==> src/rtl/dcm_ps_ctrl_if.sv <==
// Signal bundle between the DCM phase-shift controller, the DCM it drives and
// the logic that requests phase offsets.
interface dcm_ps_ctrl_if;
  logic              LOCKED;
  logic              PSDONE;
  logic              PS_OVERFLOW;
  logic              REQ;
  logic signed [8:0] TARGET;
  logic              DCM_RST;
  logic              PSEN;
  logic              PSINCDEC;
  logic signed [8:0] CUR_SHIFT;
  logic              READY;
  logic              BUSY;
  logic              DONE;
  logic [1:0]        ERR;

  modport master (
    input  LOCKED, PSDONE, PS_OVERFLOW, REQ, TARGET,
    output DCM_RST, PSEN, PSINCDEC, CUR_SHIFT, READY, BUSY, DONE, ERR
  );

  modport slave (
    output LOCKED, PSDONE, PS_OVERFLOW, REQ, TARGET,
    input  DCM_RST, PSEN, PSINCDEC, CUR_SHIFT, READY, BUSY, DONE, ERR
  );
endinterface

==> src/rtl/dcm_ps_ctrl.sv <==
// DCM reset / lock supervisor and one-tap-at-a-time dynamic phase-shift
// stepper on the PSCLK domain; every output comes straight from a register.
module dcm_ps_ctrl #(
  parameter int RST_CYCLES     = 3,
  parameter int LOCK_TIMEOUT   = 65535,
  parameter int PSDONE_TIMEOUT = 1023,
  parameter int SHIFT_MIN      = -255,
  parameter int SHIFT_MAX      = 255
) (
  input  logic          PSCLK,
  input  logic          RST,
  dcm_ps_ctrl_if.master bus
);

  localparam int CNT_MAX_A = (LOCK_TIMEOUT > PSDONE_TIMEOUT) ? LOCK_TIMEOUT : PSDONE_TIMEOUT;
  localparam int CNT_MAX   = (CNT_MAX_A > RST_CYCLES) ? CNT_MAX_A : RST_CYCLES;
  localparam int CNT_W     = $clog2(CNT_MAX + 1);

  localparam logic [CNT_W-1:0] RST_LAST    = CNT_W'(RST_CYCLES - 1);
  localparam logic [CNT_W-1:0] LOCK_LAST   = CNT_W'(LOCK_TIMEOUT - 1);
  localparam logic [CNT_W-1:0] PSDONE_LAST = CNT_W'(PSDONE_TIMEOUT - 1);

  localparam logic signed [8:0] SMIN = 9'(SHIFT_MIN);
  localparam logic signed [8:0] SMAX = 9'(SHIFT_MAX);

  typedef enum logic [2:0] {
    S_RST_HOLD,
    S_WAIT_LOCK,
    S_IDLE,
    S_STEP,
    S_WAIT_DONE
  } state_t;

  state_t            state_reg, state_next;
  logic [CNT_W-1:0]  cnt_reg, cnt_next;
  logic signed [8:0] target_reg, target_next;
  logic signed [8:0] cur_shift_reg, cur_shift_next;
  logic              dcm_rst_reg, dcm_rst_next;
  logic              psen_reg, psen_next;
  logic              psincdec_reg, psincdec_next;
  logic              ready_reg, ready_next;
  logic              busy_reg, busy_next;
  logic              done_reg, done_next;
  logic [1:0]        err_reg, err_next;

  logic signed [8:0] sat_target;
  logic signed [8:0] shift_step;
  logic              in_run, in_req;
  logic              lock_lost, req_accept, req_equal;
  logic              ps_ok, ps_ovf, ps_tmo, lock_tmo, rst_last, reached;
  logic              fault_entry, req_end;

  always_comb begin
    sat_target = bus.TARGET;
    if (bus.TARGET < SMIN) begin
      sat_target = SMIN;
    end else if (bus.TARGET > SMAX) begin
      sat_target = SMAX;
    end
  end

  // The direction of the outstanding step is whatever PSINCDEC was driven with.
  assign shift_step = psincdec_reg ? (cur_shift_reg + 9'sd1) : (cur_shift_reg - 9'sd1);

  assign in_req     = (state_reg == S_STEP) || (state_reg == S_WAIT_DONE);
  assign in_run     = in_req || (state_reg == S_IDLE);
  assign lock_lost  = in_run && !bus.LOCKED;
  assign req_accept = ready_reg && bus.REQ && bus.LOCKED;
  assign req_equal  = (sat_target == cur_shift_reg);
  assign ps_ok      = (state_reg == S_WAIT_DONE) && bus.LOCKED && bus.PSDONE && !bus.PS_OVERFLOW;
  assign ps_ovf     = (state_reg == S_WAIT_DONE) && bus.LOCKED && bus.PSDONE && bus.PS_OVERFLOW;
  assign ps_tmo     = (state_reg == S_WAIT_DONE) && bus.LOCKED && !bus.PSDONE && (cnt_reg == PSDONE_LAST);
  assign lock_tmo   = (state_reg == S_WAIT_LOCK) && !bus.LOCKED && (cnt_reg == LOCK_LAST);
  assign rst_last   = (state_reg == S_RST_HOLD) && (cnt_reg == RST_LAST);
  assign reached    = (shift_step == target_reg);

  // State register plus every registered output.
  always_ff @(posedge PSCLK or posedge RST) begin
    if (RST) begin
      state_reg     <= S_RST_HOLD;
      cnt_reg       <= '0;
      target_reg    <= '0;
      cur_shift_reg <= '0;
      dcm_rst_reg   <= 1'b1;
      psen_reg      <= 1'b0;
      psincdec_reg  <= 1'b0;
      ready_reg     <= 1'b0;
      busy_reg      <= 1'b0;
      done_reg      <= 1'b0;
      err_reg       <= 2'd0;
    end else begin
      state_reg     <= state_next;
      cnt_reg       <= cnt_next;
      target_reg    <= target_next;
      cur_shift_reg <= cur_shift_next;
      dcm_rst_reg   <= dcm_rst_next;
      psen_reg      <= psen_next;
      psincdec_reg  <= psincdec_next;
      ready_reg     <= ready_next;
      busy_reg      <= busy_next;
      done_reg      <= done_next;
      err_reg       <= err_next;
    end
  end

  // Lock loss outranks everything else, including a PSDONE in the same cycle.
  always_comb begin
    state_next = state_reg;
    unique case (state_reg)
      S_RST_HOLD: begin
        if (rst_last) state_next = S_WAIT_LOCK;
      end
      S_WAIT_LOCK: begin
        if (bus.LOCKED)    state_next = S_IDLE;
        else if (lock_tmo) state_next = S_RST_HOLD;
      end
      S_IDLE: begin
        if (lock_lost)                      state_next = S_RST_HOLD;
        else if (req_accept && !req_equal)  state_next = S_STEP;
      end
      S_STEP: begin
        if (lock_lost) state_next = S_RST_HOLD;
        else           state_next = S_WAIT_DONE;
      end
      S_WAIT_DONE: begin
        if (lock_lost)                      state_next = S_RST_HOLD;
        else if (ps_ok && !reached)         state_next = S_STEP;
        else if (ps_ok || ps_ovf || ps_tmo) state_next = S_IDLE;
      end
      default: state_next = S_RST_HOLD;
    endcase
  end

  assign fault_entry = (state_next == S_RST_HOLD) && (state_reg != S_RST_HOLD);
  assign req_end     = in_req && ((state_next == S_IDLE) || (state_next == S_RST_HOLD));

  always_comb begin
    if ((state_next != state_reg) || (state_next == S_IDLE) || (state_next == S_STEP)) begin
      cnt_next = '0;
    end else begin
      cnt_next = cnt_reg + CNT_W'(1);
    end

    target_next = req_accept ? sat_target : target_reg;

    // A DCM reset returns the clock to its base phase.
    if (state_next == S_RST_HOLD) begin
      cur_shift_next = '0;
    end else if (ps_ok) begin
      cur_shift_next = shift_step;
    end else begin
      cur_shift_next = cur_shift_reg;
    end

    dcm_rst_next  = (state_next == S_RST_HOLD);
    psen_next     = (state_next == S_STEP);
    psincdec_next = psincdec_reg;
    if (state_next == S_STEP) begin
      psincdec_next = (target_next > cur_shift_next);
    end

    ready_next = (state_next == S_IDLE) && bus.LOCKED;
    busy_next  = (state_next == S_STEP) || (state_next == S_WAIT_DONE);
    done_next  = (req_accept && req_equal) || req_end;

    err_next = err_reg;
    if (fault_entry)     err_next = 2'd3;
    else if (req_accept) err_next = 2'd0;
    else if (ps_ovf)     err_next = 2'd1;
    else if (ps_tmo)     err_next = 2'd2;
  end

  assign bus.DCM_RST   = dcm_rst_reg;
  assign bus.PSEN      = psen_reg;
  assign bus.PSINCDEC  = psincdec_reg;
  assign bus.CUR_SHIFT = cur_shift_reg;
  assign bus.READY     = ready_reg;
  assign bus.BUSY      = busy_reg;
  assign bus.DONE      = done_reg;
  assign bus.ERR       = err_reg;

endmodule

==> src/flat_wrapper.sv <==
// flat-port wrapper written by rule: the top's interface ports become plain ports
module dcm_ps_ctrl_flat 
#(
  parameter int RST_CYCLES     = 3,
  parameter int LOCK_TIMEOUT   = 65535,
  parameter int PSDONE_TIMEOUT = 1023,
  parameter int SHIFT_MIN      = -255,
  parameter int SHIFT_MAX      = 255
)
  (PSCLK, RST, bus_LOCKED, bus_PSDONE, bus_PS_OVERFLOW, bus_REQ, bus_TARGET, bus_DCM_RST, bus_PSEN, bus_PSINCDEC, bus_CUR_SHIFT, bus_READY, bus_BUSY, bus_DONE, bus_ERR);
  dcm_ps_ctrl_if bus_i ();
  input  logic PSCLK;
  input  logic RST;
  input wire logic [$bits(bus_i.LOCKED)-1:0] bus_LOCKED;
  input wire logic [$bits(bus_i.PSDONE)-1:0] bus_PSDONE;
  input wire logic [$bits(bus_i.PS_OVERFLOW)-1:0] bus_PS_OVERFLOW;
  input wire logic [$bits(bus_i.REQ)-1:0] bus_REQ;
  input wire logic [$bits(bus_i.TARGET)-1:0] bus_TARGET;
  output wire logic [$bits(bus_i.DCM_RST)-1:0] bus_DCM_RST;
  output wire logic [$bits(bus_i.PSEN)-1:0] bus_PSEN;
  output wire logic [$bits(bus_i.PSINCDEC)-1:0] bus_PSINCDEC;
  output wire logic [$bits(bus_i.CUR_SHIFT)-1:0] bus_CUR_SHIFT;
  output wire logic [$bits(bus_i.READY)-1:0] bus_READY;
  output wire logic [$bits(bus_i.BUSY)-1:0] bus_BUSY;
  output wire logic [$bits(bus_i.DONE)-1:0] bus_DONE;
  output wire logic [$bits(bus_i.ERR)-1:0] bus_ERR;
  assign bus_i.LOCKED = bus_LOCKED;
  assign bus_i.PSDONE = bus_PSDONE;
  assign bus_i.PS_OVERFLOW = bus_PS_OVERFLOW;
  assign bus_i.REQ = bus_REQ;
  assign bus_i.TARGET = bus_TARGET;
  assign bus_DCM_RST = bus_i.DCM_RST;
  assign bus_PSEN = bus_i.PSEN;
  assign bus_PSINCDEC = bus_i.PSINCDEC;
  assign bus_CUR_SHIFT = bus_i.CUR_SHIFT;
  assign bus_READY = bus_i.READY;
  assign bus_BUSY = bus_i.BUSY;
  assign bus_DONE = bus_i.DONE;
  assign bus_ERR = bus_i.ERR;
  dcm_ps_ctrl #(.RST_CYCLES(RST_CYCLES), .LOCK_TIMEOUT(LOCK_TIMEOUT), .PSDONE_TIMEOUT(PSDONE_TIMEOUT), .SHIFT_MIN(SHIFT_MIN), .SHIFT_MAX(SHIFT_MAX)) u_core (.PSCLK(PSCLK), .RST(RST), .bus(bus_i));
endmodule
==> config.mk <==
export PLATFORM = asap7
export DESIGN_NAME = dcm_ps_ctrl_flat
export DESIGN_NICKNAME = d
export VERILOG_FILES = /design/src/rtl/dcm_ps_ctrl_if.sv /design/src/rtl/dcm_ps_ctrl.sv /design/src/flat_wrapper.sv
export SDC_FILE = /design/constraint.sdc
export NUM_CORES = 1
export LEC_CHECK = 0
export BUFFER_PORTS_ARGS = -buffer_cell BUFx2_ASAP7_75t_R
export CAP_MARGIN = 15
export CORE_MARGIN = 1
export CORE_UTILIZATION = 60
export CORNER = TC
export CTS_BUF_LIST = BUFx2_ASAP7_75t_R BUFx4_ASAP7_75t_R BUFx8_ASAP7_75t_R
export DETAILED_ROUTE_END_ITERATION = 10
export PLACE_DENSITY = 0.79
export SYNTH_ARGS = -nofsm -noshare
export SYNTH_HDL_FRONTEND = slang
export SYNTH_SLANG_ARGS = --single-unit
export TNS_END_PERCENT = 5
==> constraint.sdc <==
# times in ps, capacitances in fF
create_clock -name PSCLK -period 610 [get_ports PSCLK]
set_clock_uncertainty 20 [all_clocks]
set_input_delay 122 -clock PSCLK [delete_from_list [all_inputs] [get_ports PSCLK]]
set_output_delay 122 -clock PSCLK [all_outputs]
set_load 0.5 [all_outputs]
==> asap7_excerpts/config.mk <==
# Some lines of asap7/config.mk
# The design's config.mk overrides what is set with ?=.
export DONT_USE_CELLS          = *x1p*_ASAP7* *xp*_ASAP7*
export DONT_USE_CELLS          += SDF* ICG*
export PLACE_DENSITY ?= 0.60
export MIN_ROUTING_LAYER       ?= M2
export MIN_CLK_ROUTING_LAYER   ?= M4
export MAX_ROUTING_LAYER       ?= M7
==> asap7_excerpts/tech.lef <==
# Some lines of asap7/lef/asap7_tech_1x_201209.lef
LAYER M2
  TYPE ROUTING ;
  DIRECTION HORIZONTAL ;
  WIDTH 0.018 ;
  PITCH 0.045 0.036 ;
END M2
LAYER M3
  TYPE ROUTING ;
  DIRECTION VERTICAL ;
  PITCH 0.036 ;
  WIDTH 0.018 ;
END M3
LAYER M4
  TYPE ROUTING ;
  DIRECTION HORIZONTAL ;
  PITCH 0.048 ;
  WIDTH 0.024 ;
END M4
LAYER M5
  TYPE ROUTING ;
  DIRECTION VERTICAL ;
  PITCH 0.048 ;
  WIDTH 0.024 ;
END M5
LAYER M6
  TYPE ROUTING ;
  DIRECTION HORIZONTAL ;
  PITCH 0.064 ;
  WIDTH 0.032 ;
END M6
LAYER M7
  TYPE ROUTING ;
  DIRECTION VERTICAL ;
  PITCH 0.064 ;
  WIDTH 0.032 ;
  TYPE ROUTING ;
  DIRECTION VERTICAL ;
END M7
# Some lines of asap7/lef/asap7sc7p5t_28_R_1x_220121a.lef
SITE asap7sc7p5t
  CLASS CORE ;
  SIZE 0.054 BY 0.270 ;
END asap7sc7p5t
==> asap7_excerpts/setRC.tcl <==
# Some lines of asap7/setRC.tcl
# kohm/um and fF/um, for estimates until the routed wires are extracted.
set_layer_rc -layer M2 -resistance 4.62311E-02 -capacitance 1.84542E-01
set_layer_rc -layer M3 -resistance 3.63251E-02 -capacitance 1.53955E-01
set_layer_rc -layer M4 -resistance 2.03083E-02 -capacitance 1.89434E-01
set_layer_rc -layer M5 -resistance 1.93005E-02 -capacitance 1.71593E-01
set_layer_rc -layer M6 -resistance 1.18619E-02 -capacitance 1.76146E-01
set_layer_rc -layer M7 -resistance 1.25311E-02 -capacitance 1.47030E-01
set_wire_rc -signal -resistance 3.23151E-02 -capacitance 1.73323E-01
set_wire_rc -clock -resistance 5.13971E-02 -capacitance 1.44549E-01
==> asap7_excerpts/cells.lib <==
/* Excerpt of the cell library that the flow read, with its values unchanged. Cells: for some kinds
   of gate, the type with the most total area after synthesis of run 1. Some cells of the worst
   setup path after layout of run 1 are included. Delay tables are given for some arcs of that path.
   The other tables are samples, cut to their first index points. All files have the units and
   conditions of the first. Other cells, attributes and tables are omitted. */
/* asap7/lib/NLDM/asap7sc7p5t_AO_RVT_TT_nldm_211120.lib.gz */
library (asap7sc7p5t_AO_RVT_TT_nldm_211120) {
  delay_model : table_lookup;
  capacitive_load_unit (1,ff);
  leakage_power_unit : "1pW";
  time_unit : "1ps";
  voltage_unit : "1V";
  nom_temperature : 25;
  nom_voltage : 0.7;
  operating_conditions (PVT_0P7V_25C) {
    process : 1;
    temperature : 25;
    voltage : 0.7;
  }
  cell (AO21x1_ASAP7_75t_R) {
    area : 0.08748;
    leakage_power () {
      value : 121.333;
    }
    pin (Y) {
      direction : output;
      function : "(A1 * A2) + (B)";
      max_capacitance : 46.08;
    }
    pin (A1) {
      direction : input;
      capacitance : 0.556025;
    }
    pin (A2) {
      direction : input;
      capacitance : 0.57002;
    }
    pin (B) {
      direction : input;
      capacitance : 0.570737;
    }
  }
}
/* asap7/lib/NLDM/asap7sc7p5t_INVBUF_RVT_TT_nldm_220122.lib.gz */
library (asap7sc7p5t_INVBUF_RVT_TT_nldm_211120) {
  lu_table_template (delay_template_7x7_x1) {
    variable_1 : input_net_transition;
    variable_2 : total_output_net_capacitance;
  }
  cell (INVx1_ASAP7_75t_R) {
    area : 0.04374;
    leakage_power () {
      value : 51.1588;
    }
    pin (Y) {
      direction : output;
      function : "!A";
      max_capacitance : 46.08;
      timing () {
        related_pin : "A";
        timing_sense : negative_unate;
        timing_type : combinational;
        cell_fall (delay_template_7x7_x1) {
          index_1 ("5, 10, 20, 40, 80, 160, 320");
          index_2 ("0.72, 1.44, 2.88, 5.76, 11.52, 23.04, 46.08");
          values ( \
            "6.00518, 8.39622, 13.0781, 22.4237, 41.1426, 78.379, 153.031", \
            "7.71302, 10.1596, 14.8368, 24.1492, 42.761, 80.0613, 154.617", \
            "10.1061, 13.3743, 18.4017, 27.697, 46.399, 83.5346, 158.105", \
            "13.269, 17.8226, 24.5832, 35.049, 53.655, 90.7296, 165.181", \
            "17.3575, 23.7179, 33.1966, 47.1425, 68.0362, 105.158, 179.514", \
            "22.5185, 31.2389, 44.3655, 63.7283, 92.1292, 134.491, 208.906", \
            "28.6074, 40.4989, 58.5851, 85.3283, 124.678, 182.428, 267.697" \
          );
        }
      }
    }
    pin (A) {
      direction : input;
      capacitance : 0.619928;
    }
  }
}
/* asap7/lib/NLDM/asap7sc7p5t_SEQ_RVT_TT_nldm_220123.lib */
library (asap7sc7p5t_SEQ_RVT_TT_nldm_220123) {
  power_lut_template (passive_power_template_7x1) {
    variable_1 : input_transition_time;
  }
  cell (DFFASRHQNx1_ASAP7_75t_R) {
    area : 0.37908;
    leakage_power () {
      value : 288.555;
    }
    pin (QN) {
      direction : output;
      function : "IQN";
      max_capacitance : 46.08;
    }
    pin (CLK) {
      direction : input;
      capacitance : 0.462899;
      internal_power () {
        when : "(!D * !RESETN * !SETN * !QN)";
        rise_power (passive_power_template_7x1) {
          index_1 ("5, 10");
          values ( \
            "0.267014, 0.264108" \
          );
        }
      }
    }
    pin (D) {
      direction : input;
      capacitance : 0.561679;
    }
    pin (RESETN) {
      direction : input;
      capacitance : 0.73979;
    }
    pin (SETN) {
      direction : input;
      capacitance : 1.07945;
    }
    ff (IQN,IQNN) {
      clear : "!SETN";
      clocked_on : "CLK";
      next_state : "!D";
      preset : "!RESETN";
    }
  }
}
/* asap7/lib/NLDM/asap7sc7p5t_SIMPLE_RVT_TT_nldm_211120.lib.gz */
library (asap7sc7p5t_SIMPLE_RVT_TT_nldm_211120) {
  lu_table_template (delay_template_7x7_x1) {
    variable_1 : input_net_transition;
    variable_2 : total_output_net_capacitance;
  }
  cell (AND3x1_ASAP7_75t_R) {
    area : 0.08748;
    leakage_power () {
      value : 100.76;
    }
    pin (Y) {
      direction : output;
      function : "(A * B * C)";
      max_capacitance : 46.08;
      timing () {
        related_pin : "A";
        timing_sense : positive_unate;
        timing_type : combinational;
        cell_rise (delay_template_7x7_x1) {
          index_1 ("5, 10, 20, 40, 80, 160, 320");
          index_2 ("0.72, 1.44, 2.88, 5.76, 11.52, 23.04, 46.08");
          values ( \
            "21.9032, 25.6856, 32.1542, 43.9193, 66.7778, 112.209, 202.934", \
            "23.199, 27.0287, 33.423, 45.264, 68.1175, 113.545, 204.27", \
            "26.0651, 29.7847, 36.242, 48.0587, 70.9473, 116.391, 207.117", \
            "30.938, 34.7693, 41.3084, 53.1461, 75.9972, 121.454, 212.187", \
            "37.527, 41.366, 47.9587, 60.032, 83.1851, 128.678, 219.423", \
            "46.8281, 50.8046, 57.4809, 69.4922, 92.6312, 138.593, 229.408", \
            "59.5596, 63.9331, 70.9588, 83.0421, 106.127, 151.84, 243.007" \
          );
        }
      }
    }
    pin (A) {
      direction : input;
      capacitance : 0.589755;
    }
    pin (B) {
      direction : input;
      capacitance : 0.553015;
    }
    pin (C) {
      direction : input;
      capacitance : 0.55229;
    }
  }
  cell (XNOR2x2_ASAP7_75t_R) {
    area : 0.16038;
    leakage_power () {
      value : 236.537;
    }
    pin (Y) {
      direction : output;
      function : "(A * B) + (!A * !B)";
      max_capacitance : 92.16;
    }
    pin (A) {
      direction : input;
      capacitance : 0.972655;
    }
    pin (B) {
      direction : input;
      capacitance : 0.940348;
    }
  }
}
# ---- Use of the excerpt's cells after synthesis of run 1
# cell count total_area_um2
set synth_cell_usage {}
lappend synth_cell_usage {DFFASRHQNx1 45 17.059}
lappend synth_cell_usage {XNOR2x2 25 4.010}
lappend synth_cell_usage {AO21x1 24 2.100}
lappend synth_cell_usage {INVx1 41 1.793}
lappend synth_cell_usage {AND3x1 20 1.750}
lappend synth_cell_usage {{other types (37)} 196 21.491}
lappend synth_cell_usage {total 351 48.201}

# ---- Worst setup path after layout of run 1, arc by arc
# With extracted wires. A load is pins plus wire; the timer also models wire resistance, so a delay can differ from the table's value at that load.
dict set report layout_path_start {
  path_kind {reg-to-reg}
  launch_clock_arrival_ps 54.9
}
# cell arc edges wire_delay_in_ps input_transition_ps fanout output_load_fF cell_delay_ps
set layout_arcs {}
lappend layout_arcs {DFFASRHQNx1 {CLK to QN} {rise to rise} 0.0 38.6 2 1.50 67.1}
lappend layout_arcs {INVx1 {A to Y} {rise to fall} 0.0 26.8 7 8.02 36.8}
lappend layout_arcs {FAx1 {CI to CON} {fall to rise} 1.0 61.2 4 3.62 59.7}
lappend layout_arcs {INVx1 {A to Y} {rise to fall} 0.4 87.2 2 1.18 21.9}
lappend layout_arcs {OR5x1 {D to Y} {fall to fall} 0.1 25.6 3 2.26 57.4}
lappend layout_arcs {OA22x2 {B1 to Y} {fall to fall} 0.3 29.2 2 2.19 34.1}
lappend layout_arcs {XNOR2x2 {A to Y} {fall to rise} 0.3 15.0 1 0.57 29.5}
lappend layout_arcs {AND5x1 {D to Y} {rise to rise} 0.0 8.8 1 0.84 40.9}
lappend layout_arcs {AO21x1 {A2 to Y} {rise to rise} 0.1 17.4 2 1.82 25.2}
lappend layout_arcs {AND3x1 {B to Y} {rise to rise} 0.3 20.7 4 2.90 36.6}
lappend layout_arcs {AND3x1 {C to Y} {rise to rise} 0.1 31.6 1 0.75 27.8}
lappend layout_arcs {OA21x2 {A2 to Y} {rise to rise} 0.1 14.0 16 11.58 43.0}
lappend layout_arcs {AND3x1 {A to Y} {rise to rise} 4.6 61.1 1 0.71 34.3}
dict set report layout_capture {
  arrival_ps 576.8
  t_required_ps 629.0
  setup_slack_ps 52.2
}

==> results.json, run 1 <==
{
  "cts_tree": "done",
  "die_area_sq_um": 120,
  "synth_comb_area_leader": "simple AND/OR/NAND/NOR gates",
  "synth-compound-area-share_pct": 14.6,
  "ys_seq_area_share_pct": 35.4,
  "startpoint_type": "flop",
  "fin_crit_ps": 558,
  "maxCapViolCount": 0,
  "worstRegToRegCells": 12,
  "fmax_mhz": 1790,
  "cts_buffers": 5,
  "m4RoutedLength_microns": 86,
  "cp_common_cell": "AND3x1",
  "cts_hold_buf": 0,
  "fin_crit_sh_pct": 91.4,
  "cp_num_cells": 12,
  "status": "complete, no violations",
  "yosys_warnings": 1,
  "crit_path_max_incr_delay_ps": 67,
  "relSlewSlack_pct": 38.0,
  "cts_post_setup_buffers_inserted": 0,
  "final_cell_area_sq_um": 53.1,
  "core-area_sq_um": 77.0,
  "tightest_slew_ps": 198,
  "gp_congestion": 0.616,
  "critical-path-top-delay-family": "simple AND/OR/NAND/NOR gates",
  "cts.sinks": 45,
  "grt_pass1_vias": 3090,
  "die_width_microns": 11.0,
  "clkTransAtPathRegs_ps": 39,
  "yosys.area_share.simple_pct": 26.0,
  "critPathKind": "reg -> reg",
  "grt_max_degree": 46,
  "largest_register_ffs": 16,
  "antenna_cells": 0,
  "reg2reg_slack_ps": 52,
  "ys_ff_latch": 45,
  "vias": 3373,
  "gr-total-overflow": 0,
  "drt_iter0_drc": 97,
  "die_h_microns": 11.0,
  "crit_required_ps": 629,
  "cts_buffer_depth": 2,
  "crit_path_cell_trace": "INVx1, FAx1, INVx1, OR5x1, OA22x2, XNOR2x2, AND5x1, AO21x1, AND3x1, AND3x1, OA21x2, AND3x1",
  "layout-drive-gt1-share_pct": 34.3,
  "synthAdderAreaFrac_pct": 1.24,
  "final_hold_viol_count": 0,
  "syn_area_per_cell_sq_um": 0.137,
  "synth_xor_area_share_pct": 14.0,
  "vias_per_cell": 7.06,
  "wl_m3_microns": 490,
  "crit_fanout": 16,
  "dpl-instance-area_sq_um": 52.5,
  "drt-m2-wl_microns": 320,
  "crit_slowest_cell": "DFFASRHQNx1",
  "utilization_pct": 69.0,
  "dpl.hpwl_microns": 724,
  "drv_slew": 0,
  "synthCells": 351,
  "synthDistinctLibCells": 42,
  "holdPathStages": 2,
  "fillers": 425,
  "arrival_ps": 577,
  "setup_tns_ps": 0,
  "initial_core_util_pct": 62.6,
  "num_rows": 32,
  "grt_use_total_pct": 9.57,
  "powerDensity_nw_per_um2": 6810,
  "cp_num_buf_inv": 2,
  "nNetsFinal": 430,
  "rsz0062_at_grt": "false",
  "io_pins": 32,
  "setup_violations": 0,
  "worstSetupEndpointType": "flop",
  "top_layer": "M5",
  "routed_wl_microns": 927,
  "drtPass1Iterations": 4,
  "grt_pass1_wl_mm": 1.50,
  "cts_resized": 0,
  "wl_per_cell_microns": 1.94,
  "syn-cell-area_sq_um": 48.2,
  "drcViolationCount": 0,
  "htreeDepth": 2,
  "ant_nets": 0,
  "min_path_type": "reg -> reg",
  "p_leak_nw": 39.2,
  "clk_latency_ps": 55,
  "numPortBuffers": 31,
  "areaGrowthSynthToFinish_pct": 10.2,
  "cts-root-buf": "BUFx2",
  "ir_worst_vdd_mv": 1.96
}
-- cell usage in the layout, fill, tap and decap left out, types with 9 or more instances in the layout --
master       count
AND2x2          16
AND3x1          20
AO21x1          24
BUFx2           37
DFFASRHQNx1     45
INVx1           40
NAND2x1         17
NOR2x1          15
OR2x2           12
OR3x1           16
OR4x1            9
TIEHIx1         45
XNOR2x2         25
XOR2x2          17
-- synth_stat cells --
cell / number / area (sq um)
AND3x1: 20 / 1.75
AO221x2: 1 / 0.160
AND4x2: 1 / 0.117
OAI21x1: 5 / 0.583
BUFx6f: 5 / 0.729
BUFx3: 5 / 0.437
AOI21x1: 3 / 0.350
AO21x2: 1 / 0.102
OR3x1: 16 / 1.40
OA211x2: 4 / 0.467
OR4x1: 9 / 0.919
AO211x2: 1 / 0.233
OR4x2: 1 / 0.117
FAx1: 1 / 0.204
AND2x2: 16 / 1.40
OA22x2: 2 / 0.292
NAND3x1: 4 / 0.642
OA33x2: 2 / 0.292
NOR3x1: 1 / 0.160
NAND2x1: 17 / 1.49
NOR2x1: 15 / 1.31
AO32x1: 3 / 0.350
XOR2x2: 17 / 2.73
OA21x2: 7 / 0.714
AOI211x1: 4 / 0.700
NAND2x2: 1 / 0.146
AOI221x1: 2 / 0.408
INVx1: 41 / 1.79
XNOR2x2: 25 / 4.01
AO221x1: 2 / 0.292
TIEHIx1: 1 / 0.0437
DFFASRHQNx1: 45 / 17.1
AO21x1: 24 / 2.10
INVx2: 2 / 0.117
OR5x1: 6 / 0.700
OR2x2: 12 / 1.05
BUFx2: 14 / 1.02
INVx4: 1 / 0.0875
MAJx2: 3 / 0.394
AND4x1: 8 / 0.816
AND5x1: 2 / 0.233
AND5x2: 1 / 0.292
-- logic make-up (layout without fill, tap and decap cells) --
group	Yosys count	count (layout)
and+or+nand+nor	130	130
buffers and inverters	68	87
AOI/OAI and AO/OA	61	61
DFF	45	45
xor gates and xnor gates	42	42
adders and majority gates	4	4
other	1	45
-- stage by stage --
stage / cells / worst slack (ps) / total power [W] / hold slack [ps]
floorplan: 395 / 76.5 / 0.000302 / 53.4
global placement: 471 / 60.0 / 0.000318 / 56.2
detailed placement: 471 / 54.4 / 0.000320 / 57.0
CTS: 478 / 59.2 / 0.000360 / 54.4
global route: 478 / 44.7 / 0.000374 / 59.2
finish: 478 / 52.2 / 0.000362 / 55.3
-- report_power, final --
group | total (W) | internal (W) | switching (W) | leakage, nW
sequential | 0.000109 | 0.0000893 | 0.0000192 | 6.99
combinational | 0.000211 | 0.000106 | 0.000105 | 31.6
clock | 0.0000418 | 0.0000155 | 0.0000263 | 0.648
total | 0.000362 | 0.000211 | 0.000151 | 39.2
-- layout make-up --
type	count	area (sq um)	share of cell area (%)
Multi-Input combinational cell	237	26.9	50.7
Sequential cell	45	17.1	32.1
Timing Repair Buffer	36	2.70	5.08
Inverter	44	2.01	3.79
Tie cell	45	1.97	3.70
Tap cell	64	1.87	3.51
Clock buffer	7	0.612	1.15
-- worst reg2reg max path: cells and delay by family, from the launching register on --
kind	cells	stage delay [ps]
compound gates	3	103
xor+xnor	1	30
fa+ha+maj	1	61
buf+inv	2	59
flops	1	67
simple gates	5	202
-- routing by layer --
metal / track usage, % / up-vias
M7: 0 / -
M4: 1.56 / 33
M6: 0 / 0
M2: 21.8 / 1864
M5: 2.66 / 0
M1: - / 1264
M3: 20.3 / 212
-- worst paths after layout --
check | startpoint | to
setup / recovery | u_core.bus.PSINCDEC$_DFFE_PP0P_ | u_core.cnt_reg[2]$_DFF_PP0_
setup reg to reg | u_core.bus.PSINCDEC$_DFFE_PP0P_ | u_core.cnt_reg[2]$_DFF_PP0_
max in group asynchronous | RST | u_core.bus.DCM_RST$_DFF_PP1_
hold reg to reg | u_core.cnt_reg[11]$_DFF_PP0_ | u_core.cnt_reg[11]$_DFF_PP0_
hold / removal | u_core.cnt_reg[11]$_DFF_PP0_ | u_core.cnt_reg[11]$_DFF_PP0_
min in group asynchronous | RST | u_core.target_reg[6]$_DFF_PP0_
(Power assumes the default switching activity.)
==> inputs of run 2 (changes only) <==
CELL_PAD_IN_SITES_DETAIL_PLACEMENT = 2   (was unset)
CELL_PAD_IN_SITES_GLOBAL_PLACEMENT = 2   (was unset)
CORE_UTILIZATION = 42   (was 60)
PLACE_DENSITY = 0.81   (was 0.79)
==> results.json, run 2 (same netlist as run 1, synthesis figures left out) <==
{
  "dpl-instance-area_sq_um": 53.0,
  "vias": 3307,
  "place_inst": 486,
  "cts_post_setup_buffers_inserted": 0,
  "cts_buffer_depth": 2,
  "setup_ws_ps": 64.9,
  "vias_per_cell": 6.69,
  "gr-total-overflow": 0,
  "min_from": "u_core.cnt_reg[4]$_DFF_PP0_",
  "initial_core_util_pct": 43.0,
  "routed_wl_mm": 1.09,
  "ir_worst_vdd_mv": 2.19,
  "r2r_start": "u_core.bus.PSINCDEC$_DFFE_PP0P_",
  "total_power_w": 0.000374,
  "layout-drive-gt1-share_pct": 34.6,
  "cts-root-buf": "BUFx4",
  "clkTransAtPathRegs_ps": 27,
  "nNetsFinal": 431,
  "cts_hold_buf": 0,
  "num_rows": 39,
  "status": "complete, no violations",
  "tightest_slew_ps": 216,
  "clk_latency_ps": 58,
  "final_cell_mix": "45 x DFFASRHQNx1, 45 x TIEHIx1, 40 x INVx1",
  "htreeDepth": 2,
  "final_cell_area_sq_um": 53.9,
  "critPathKind": "reg -> reg",
  "final_hold_viol_count": 0,
  "holdPathStages": 2,
  "whs_endpoint": "u_core.cnt_reg[4]$_DFF_PP0_",
  "grt_use_total_pct": 8.29,
  "stdcell_count": 494,
  "dpl.hpwl_microns": 861,
  "die_width_microns": 12.7,
  "io_pins": 32,
  "powerDensity_nw_per_um2": 6940,
  "grt_pass1_wl_mm": 1.71,
  "cts_resized": 0,
  "cts.sinks": 45,
  "maxCapViolCount": 0,
  "worstRegToRegCells": 12,
  "crit_fanout": 16,
  "p_leak_nw": 39.8,
  "cts_buffers": 5,
  "antenna_cells": 0,
  "drtPass1Iterations": 4,
  "ant_nets": 0,
  "pre_cts_slack_ps": 49.2,
  "fin_crit_sh_pct": 89.4,
  "relSlewSlack_pct": 32.5,
  "worstReg2RegEnd": "u_core.cnt_reg[4]$_DFF_PP0_",
  "worstSetupEndpointType": "flop",
  "setup_violations": 0,
  "startpoint_type": "flop",
  "wl_per_cell_microns": 2.20,
  "cp-startpoint": "u_core.bus.PSINCDEC$_DFFE_PP0P_",
  "fillers": 755,
  "arrival_ps": 567,
  "fmax_mhz": 1830,
  "rsz0062_at_grt": "false",
  "areaGrowthSynthToFinish_pct": 11.7,
  "drv_slew": 0,
  "setup_tns_ps": 0,
  "grt_pass1_vias": 3245,
  "min_path_type": "reg -> reg",
  "fin_crit_ps": 545,
  "drcViolationCount": 0,
  "crit_required_ps": 632,
  "die_area_sq_um": 162,
  "reg2reg_slack_ps": 65,
  "cts_tree": "done",
  "core-area_sq_um": 112,
  "grt_max_degree": 46,
  "largest_register_ffs": 16,
  "drt_iter0_drc": 49,
  "numPortBuffers": 31,
  "gp_congestion": 0.590,
  "die_h_microns": 12.7
}
==> run 2: metal layers <==
layer / wire length [microns] / part of all wire [%] / track usage [%] / vias to the layer above
M2: 424 / 39 / 18.0 / 1913
M7: 0 / 0 / 0 / -
M1: - / - / - / 1267
M4: 45 / 4.1 / 1.56 / 30
M5: 27 / 2.5 / 2.14 / 0
M6: 0 / 0 / 0 / 0
M3: 589 / 54 / 18.4 / 97
==> run 2: layout make-up <==
class                   instances  area (sq um)  area share, %
multi-input cells             237          26.9           50.0
flip-flops and latches         45          17.1           31.7
tie cells                      45          1.97           3.65
well taps                      78          2.27           4.22
clock inverters                 2         0.160          0.298
inverters                      44          2.01           3.74
repair buffers                 37          2.78           5.17
clock buffers                   6         0.685           1.27
==> run 2: critical path, cell delays in order (launching register included) <==
cell	delay, ps
DFFASRHQNx1	63
INVx1	33
FAx1	56
INVx1	22
OR5x1	56
OA22x2	33
XNOR2x2	29
AND5x1	40
AO21x1	26
AND3x1	37
AND3x1	28
OA21x2	44
AND3x1	35
==> run 2: where the power goes <==
| part | total (W) | switching (W) | internal (W) |
|---|---|---|---|
| logic | 0.000212 | 0.000106 | 0.000106 |
| registers | 0.000109 | 0.0000195 | 0.0000896 |
| clock network | 0.0000524 | 0.0000305 | 0.0000219 |
| total | 0.000374 | 0.000156 | 0.000218 |
==> run 2: worst max path at each step <==
stage	slack [ps]	cells past startpoint	endpoint
finish	65	12	u_core.cnt_reg[4]$_DFF_PP0_
global route	51	12	u_core.cnt_reg[2]$_DFF_PP0_
CTS	69	12	u_core.cnt_reg[4]$_DFF_PP0_
detailed placement	49	11	u_core.bus.PSINCDEC$_DFFE_PP0P_
global placement	57	11	u_core.bus.PSINCDEC$_DFFE_PP0P_
floorplan	76	14	u_core.cnt_reg[11]$_DFF_PP0_
==> run 2: through the flow <==
stage          util (%)  hold WS, ps
2_1_floorplan         -         53.4
3_3_place_gp       47.3         56.7
3_5_place_dp       47.3         59.3
4_1_cts            48.1         58.3
5_1_grt            48.1         61.4
6_report           48.1         58.6
